===== src/rtl/dt_preimage_search.sv =====
// Sweeps every feature vector through an external classifier and reports which
// inputs produce a masked target class code: first match, last match and count.
//
// state | meaning
// IDLE  | waiting for start_i; results hold the last completed sweep
// SCAN  | issuing candidates 0 .. 2**IN_W-1, one per cycle
// DRAIN | waiting CLS_LAT cycles for in-flight classifier results
// DONE  | one-cycle completion pulse
module dt_preimage_search #(
  parameter int IN_W    = 8,
  parameter int OUT_W   = 8,
  parameter int CLS_LAT = 0
) (
  input  logic             clk,
  input  logic             rst_n,
  input  logic             start_i,
  input  logic             abort_i,
  input  logic [OUT_W-1:0] target_i,
  input  logic [OUT_W-1:0] mask_i,
  output logic [IN_W-1:0]  cand_o,
  output logic             cand_vld_o,
  input  logic [OUT_W-1:0] cls_i,
  output logic             busy_o,
  output logic             done_o,
  output logic             found_o,
  output logic [IN_W-1:0]  first_o,
  output logic [IN_W-1:0]  last_o,
  output logic [IN_W:0]    count_o
);

  typedef enum logic [1:0] {IDLE, SCAN, DRAIN, DONE} state_t;

  localparam logic [IN_W-1:0] CAND_MAX = '1;
  localparam logic [2:0]      DRN_LD   = (CLS_LAT > 0) ? 3'(CLS_LAT - 1) : 3'd0;

  state_t           state, state_nxt;
  logic [OUT_W-1:0] tgt, msk;
  logic [2:0]       drn_cnt;
  logic             accept, kill, cand_last;
  logic             dly_vld, match;
  logic [IN_W-1:0]  dly_cand;

  assign accept    = (state == IDLE) && start_i && !abort_i;
  assign kill      = (state != IDLE) && abort_i;
  assign cand_last = (cand_o == CAND_MAX);

  always_comb begin
    state_nxt  = state;
    cand_vld_o = 1'b0;
    busy_o     = 1'b0;
    done_o     = 1'b0;
    case (state)
      IDLE:  if (accept) state_nxt = SCAN;
      SCAN: begin
        cand_vld_o = 1'b1;
        busy_o     = 1'b1;
        if (cand_last) state_nxt = (CLS_LAT > 0) ? DRAIN : DONE;
      end
      DRAIN: begin
        busy_o = 1'b1;
        if (drn_cnt == 3'd0) state_nxt = DONE;
      end
      DONE: begin
        done_o    = !abort_i;
        state_nxt = IDLE;
      end
      default: state_nxt = IDLE;
    endcase
    if (kill) state_nxt = IDLE;
  end

  always_ff @(posedge clk or negedge rst_n) begin
    if (!rst_n) begin
      state   <= IDLE;
      cand_o  <= '0;
      tgt     <= '0;
      msk     <= '0;
      drn_cnt <= '0;
    end else begin
      state <= state_nxt;
      if (accept) begin
        tgt    <= target_i;
        msk    <= mask_i;
        cand_o <= '0;
      end else if (kill) begin
        cand_o <= '0;
      end else if (state == SCAN && !cand_last) begin
        cand_o <= cand_o + 1'b1;
      end
      // Drain counter is preloaded throughout SCAN so DRAIN lasts exactly CLS_LAT cycles.
      if (state == SCAN)
        drn_cnt <= DRN_LD;
      else if (state == DRAIN && drn_cnt != 3'd0)
        drn_cnt <= drn_cnt - 3'd1;
    end
  end

  generate
    if (CLS_LAT == 0) begin : g_comb
      assign dly_vld  = cand_vld_o;
      assign dly_cand = cand_o;
    end else begin : g_pipe
      logic            pv [CLS_LAT];
      logic [IN_W-1:0] pc [CLS_LAT];
      always_ff @(posedge clk or negedge rst_n) begin
        if (!rst_n) begin
          for (int i = 0; i < CLS_LAT; i++) begin
            pv[i] <= 1'b0;
            pc[i] <= '0;
          end
        end else if (kill) begin
          for (int i = 0; i < CLS_LAT; i++) pv[i] <= 1'b0;
        end else begin
          pv[0] <= cand_vld_o;
          pc[0] <= cand_o;
          for (int i = 1; i < CLS_LAT; i++) begin
            pv[i] <= pv[i-1];
            pc[i] <= pc[i-1];
          end
        end
      end
      assign dly_vld  = pv[CLS_LAT-1];
      assign dly_cand = pc[CLS_LAT-1];
    end
  endgenerate

  assign match = dly_vld && (((cls_i ^ tgt) & msk) == '0);

  always_ff @(posedge clk or negedge rst_n) begin
    if (!rst_n) begin
      found_o <= 1'b0;
      first_o <= '0;
      last_o  <= '0;
      count_o <= '0;
    end else if (accept || kill) begin
      found_o <= 1'b0;
      first_o <= '0;
      last_o  <= '0;
      count_o <= '0;
    end else if (match) begin
      count_o <= count_o + 1'b1;
      last_o  <= dly_cand;
      if (!found_o) begin
        found_o <= 1'b1;
        first_o <= dly_cand;
      end
    end
  end

endmodule


===== config.mk =====
export PLATFORM = ihp-sg13g2
export DESIGN_NAME = dt_preimage_search
export DESIGN_NICKNAME = d
export VERILOG_FILES = /design/src/rtl/dt_preimage_search.sv
export SDC_FILE = /design/constraint.sdc
export NUM_CORES = 1
export LEC_CHECK = 0
export BUFFER_PORTS_ARGS = -buffer_cell sg13g2_buf_4
export CAP_MARGIN = 20
export CORE_ASPECT_RATIO = 2
export CORE_MARGIN = 22
export CORE_UTILIZATION = 30
export CTS_BUF_LIST = sg13g2_buf_8
export CTS_CLUSTER_SIZE = 7
export DETAILED_ROUTE_END_ITERATION = 6
export PLACE_DENSITY = 0.58
export SLEW_MARGIN = 30
export SYNTH_ARGS = -nofsm -noshare
export SYNTH_HDL_FRONTEND = slang
export SYNTH_SLANG_ARGS = --single-unit

===== constraint.sdc =====
create_clock -name clk -period 1.48 [get_ports clk]
set_clock_uncertainty 0.15 [all_clocks]
set_input_delay 0.148 -clock clk [delete_from_list [all_inputs] [get_ports clk]]
set_output_delay 0.148 -clock clk [all_outputs]
set_load 0.1 [all_outputs]

==> Word level (Yosys, flattened, before mapping) <==
Cells that the tools add are included.
{ "word_totals": {"out_inout_bits": 37, "ff_bits": 55} }
{ "classes": {"n_bitwise": 2, "muxes": 22, "n_eq_ne": 8, "reduce_logical": 20, "add_sub_neg": 3} }
{ "ops": {"columns": ["cell", "n"], "rows": [
  ["$mux 8", 8],
  ["$mux 9", 2],
  ["$add 9x1->9 const B", 1],
  ["$ne 3x3->1 const B", 3],
  ["$add 8x1->8 const B", 1],
  ["$and 8x8->8", 1],
  ["$eq 8x8->1 const B", 1],
  ["$logic_not 8->1", 1],
  ["$mux 2", 4],
  ["$pmux 2 s4", 1],
  ["$xor 8x8->8", 1],
  ["$logic_and 1x1->1", 6],
  ["$mux 3", 2],
  ["$reduce_bool 2->1", 3],
  ["$reduce_bool 3->1", 2],
  ["$mux 1", 5],
  ["$eq 2x2->1 const B", 2],
  ["$logic_not 3->1", 1],
  ["$reduce_and 3->1", 1],
  ["$sub 3x1->3 const B", 1],
  ["$eq 2x1->1 const B", 1],
  ["$logic_not 1->1", 2],
  ["$logic_not 2->1", 1],
  ["$ne 2x1->1 const B", 1],
  ["3 further kinds", 3]
]} }

==> Depth between registers and ports, before layout <==
{ "depth": {"ltp_word": 6, "mapped_depth": 7} }

==> Least setup slack after synthesis <==
Ideal clock, no wire load.
{ "synth_timing": {"path_type": "reg2reg", "from": "register cand_o[1]", "to": "register cand_o[5]", "path_buffers": 0, "stages_incl_launch_ff": 6, "setup_time_ns": 0.122, "t_required_ns": 1.208, "period_less_slack_ns": 1.545, "slack_ns": -0.065, "arrival_ns": 1.272, "cell_sequence": "dfrbpq_1 -> nand3_1 -> nor3_1 -> nor3_1 -> nand3_1 -> mux2_1"} }
{ "synth_between": {"elab_chain_cells": 4, "word_cells_on_any_way": 8} }
{ "synth_rtl": {"columns": ["item", "line", "rtl"], "rows": [
  ["start: declaration", "20", "output logic [IN_W-1:0] cand_o,"],
  ["start signal: assignment", "88", "cand_o <= cand_o + 1'b1;"],
  ["$add 8x1->8 / $eq 8x8->1 (equally long branches)", "88, 45", null],
  ["$mux 8 / $logic_not 1->1 (equally long branches)", "87", "end else if (state == SCAN && !cand_last) begin"],
  ["$mux 8 / $logic_and 1x1->1 (equally long branches)", "85, 87", null],
  ["$mux 8 / $reduce_bool 3->1 (equally long branches)", null, null]
]} }
Parallel ways exist; a longest one is shown, timed or not. The select of a mux whose other input is x is not followed.
A chain may end at the register's enable or synchronous reset.

==> Final worst setup path <==
{ "layout_timing": {"from": "input abort_i", "to": "register last_o[4]"} }
{ "layout_between": {"elab_chain_cells": 4, "word_cells_on_any_way": 6} }
{ "layout_rtl": {"columns": ["item", "line", "rtl"], "rows": [
  ["start: declaration", "17", "input logic abort_i,"],
  ["$logic_not 1->1", "43", "assign accept = (state == IDLE) && start_i && !abort_i;"],
  ["$logic_and 1x1->1", "43", null],
  ["$logic_or 1x1->1 (*)", "135", "end else if (accept || kill) begin"],
  ["$mux 8 / $reduce_bool 2->1 (equally long branches)", null, null],
  ["end signal: assignment", "142", "last_o <= dly_cand;"],
  ["end: declaration", "27", "output logic [IN_W-1:0] last_o,"]
]} }
Mark *: on every way between the ends. The rest lies on a longest branch, timed or not.

==> impl_metrics.py <==
metrics = {
    "clocking": {
        "clk_pin_slew_ns": 0.03,
        "root_buffer": "buf_8",
        "numCtsBuffers": 9,
        "cts_tree": "done",
        "cts.sinks": 55,
        "clockBufferDepth": 2,
        "htreeDepth": 3,
        "clk_latency_ns": 0.18,
    },
    "critical_path": {
        "crit_fanout": 8,
        "crit_path_cell_trace": "dlygate4sd3_1 > buf_4 > inv_1 > mux2_1 > buf_2 > buf_1 > nand2_1 > o21ai_1",
        "crit_arrival_ns": 1.30,
        "crit_slowest_cell": "dlygate4sd3_1",
        "reg2reg_from": "tgt[2]$_DFFE_PN0P_",
        "critPathRequiredTime_ns": 1.38,
        "startpoint": "abort_i",
        "start_kind": "input pin",
        "critPathMaxStageDelay_ns": 0.36,
        "cp-end-kind": "flip-flop",
        "crit_type": "input pin to flip-flop",
    },
    "sta": {
        "slew_violations": 0,
        "rsz0062_at_grt": "no",
        "setup_viol": 0,
        "period_needed_ns": 1.397,
        "period_share_pct": 94.40,
        "worst_pin_slew_ns": 0.2509,
        "hold_viol_final": 0,
        "fmax_mhz": 715.7,
        "setup_tns_ns": 0,
        "drv_fanout": 0,
        "max_slew_margin_pct": 89.99,
    },
    "layout": {
        "area_growth_pct": 34.54,
        "nNetsFinal": 385,
        "regArea_um2": 2707,
        "drive_gt1_share_pct": 27.02,
        "n_fill_cell": 959,
        "fin_area_um2": 6347,
        "instances_no_fill": 359,
        "multi_input_area_um2": 1849,
        "antenna_cells_inserted": 0,
    },
    "yosys": {
        "synth-seq-cells": 55,
        "yosysSeqAreaShare_pct": 57.12,
        "ys_types": 26,
        "yosys_warnings": 1,
        "ys_dominant_reg_cell": "dfrbpq_1",
        "syn_nets": 275,
        "synth_cells": 247,
        "syn_area_per_cell_um2": 19.10,
        "netlist_area_um2": 4717,
    },
    "die": {
        "coreArea_um2": 15360,
        "num_rows": 46,
        "die_w_um": 132.7,
        "io_pins": 65,
        "taps": 0,
        "die_area_um2": 29370,
        "die_h_um": 221.3,
        "initial_core_util_pct": 30.72,
    },
    "detailed_routing": {
        "dr.pass1.iters": 4,
        "drt-initial-drc-count": 92,
        "drt-total-wl_um": 9688,
        "num_vias": 2025,
        "wl_per_cell_um": 26.99,
        "routed_via_density": 5.641,
        "drcViolationCount": 0,
        "antenna_left": 0,
    },
    "pwr": {
        "internal-power_uw": 2873,
        "clkPwrFrac_pct": 22.6,
        "power.share.switching_pct": 20.32,
        "p_comb_share_pct": 15.3,
        "seqPwrFrac_pct": 62.1,
        "powerDensity_nw_per_um2": 568.2,
        "p_switching_uw": 732.9,
        "vdd.ir_drop.worst_uv": 3552,
        "p_leak_uw": 0.6045,
    },
    "global_routing": {
        "grt_max_degree": 9,
        "track_usage_pct": 4.807,
        "grt_overflow": 0,
        "grt_pass1_vias": 2146,
        "grt_pass1_wl_um": 14960,
        "grt_antenna_before_repair": 0,
    },
    "placement": {
        "place_area_um2": 5837,
        "portBuffers": 64,
        "placed_cells": 329,
        "gp_congestion": 0.5231,
        "dp_hpwl_um": 7714,
    },
    "worst_hold_path": {
        "worstHoldStart": "mask_i[1]",
        "hp-class": "input pin to flip-flop",
    },
    "status": {
        "status": "finished, final reports clean",
    },
    "job": {
        "maxCapViolCount": 0,
    },
}
## sequential cells by signal, summed over array words and instances (netlist names)
register,count
state,2
first_o,8
tgt,8
last_o,8
found_o,1
msk,8
count_o,9
drn_cnt,3
cand_o,8
## synth_stat cells (2+ instances only)
master / n / area [um^2]
a22oi_1: 4 / 43.39
a21oi_1: 14 / 127.0
o21ai_1: 19 / 172.4
mux2_1: 27 / 489.9
nor3_1: 8 / 72.58
dfrbpq_1: 55 / 2694
nand2b_1: 2 / 18.14
nand4_1: 3 / 32.66
or3_1: 8 / 101.6
and2_1: 15 / 136.1
buf_4: 2 / 29.03
inv_1: 12 / 65.32
xor2_1: 8 / 116.1
nor2_1: 13 / 94.35
xnor2_1: 5 / 72.58
or2_1: 3 / 27.22
nand2_1: 19 / 137.9
nand3_1: 13 / 117.9
buf_1: 6 / 43.55
buf_2: 4 / 36.29
and3_1: 2 / 25.40
## final cells by class
type / instances / area share, %
inverter: 12 / 1.029
timing repair buffer: 111 / 23.50
sequential: 55 / 42.65
clock buffer: 9 / 3.345
multi-input combinational: 168 / 29.13
clock inverter: 4 / 0.3431
## worst paths after layout
check | to | slack [ns] | cells after the start
min in group asynchronous | count_o[2]$_DFFE_PN0P_ | 0.03 | 1
hold / removal | msk[1]$_DFFE_PN0P_ | 0.02 | 2
hold reg to reg | last_o[7]$_DFFE_PN0P_ | 0.14 | 2
setup / recovery | last_o[4]$_DFFE_PN0P_ | 0.08 | 8
setup reg to reg | last_o[6]$_DFFE_PN0P_ | 0.13 | 8
max in group asynchronous | cand_o[4]$_DFFE_PN0P_ | 0.71 | 3
## layout by cell type, fill, tap and decap left out, types with 4 or more instances in the layout
cell type,n
xor2_1,8
a21oi_1,14
xnor2_1,5
nand2_1,19
dfrbpq_1,48
and2_1,15
buf_4,65
or3_1,8
o21ai_1,19
buf_2,11
dfrbpq_2,7
inv_1,16
nand3_1,13
a22oi_1,4
nor3_1,8
dlygate4sd3_1,16
nor2_1,13
buf_1,16
buf_8,12
mux2_1,27
## per-stage QoR
stage / power [uW] / hold slack [ns] / setup WS (ns) / utilization, %
after global routing: 3733 / 0.0003611 / 0.01138 / 41.33
after detailed placement: 2789 / 0.1381 / 0.04558 / 38.01
final: 3606 / 0.01832 / 0.08285 / 41.33
after global placement: 2781 / 0.1273 / 0.06344 / 38.01
after floorplan: 2585 / 0.05072 / 0.009408 / -
after CTS: 3636 / 0.005776 / 0.05155 / 41.13
## worst max-delay path: cells and delay by family
family	cells	cell delay [ns]
buf+inv	5	0.81
compound gates	1	0.08
simple gates	1	0.08
mux	1	0.18
## layer usage
| metal | wire length [um] | GRT usage, % |
|---|---|---|
| Metal5 | 0 | 0 |
| Metal4 | 112 | 0.06421 |
| Metal3 | 4211 | 7.012 |
| Metal2 | 5363 | 12.87 |
## cell families (layout without fill, tap and decap cells)
logic type             count (synthesis)  count (layout)  share of synthesized area, %
buffers and inverters                 24             136                         3.692
XOR/XNOR                              13              13                         4.000
multiplexers                          27              27                         10.38
AND/OR/NAND/NOR                       90              90                         17.23
flip-flops                            55              55                         57.12
AO/OA/AOI/OAI                         38              38                         7.574
## repair_timing
action / in CTS / in global routing
hold buffers: 15 / 1
gates resized for setup: 0 / 4
setup buffers: 0 / 1
endpoints found under the setup margin: 0 / 12
hold endpoints to repair: 16 / 1
## power by group through the flow
| stage | Clock [uW] | Combinational, uW | Sequential, uW |
|---|---|---|---|
| CTS | 841 | 554 | 2240 |
| detailed placement | 0 | 528 | 2260 |
| global placement | 0 | 523 | 2260 |
| finish | 816 | 551 | 2240 |
| global route | 894 | 588 | 2250 |
| floorplan | 0 | 202 | 2380 |
Power figures use the tool's default switching activity.
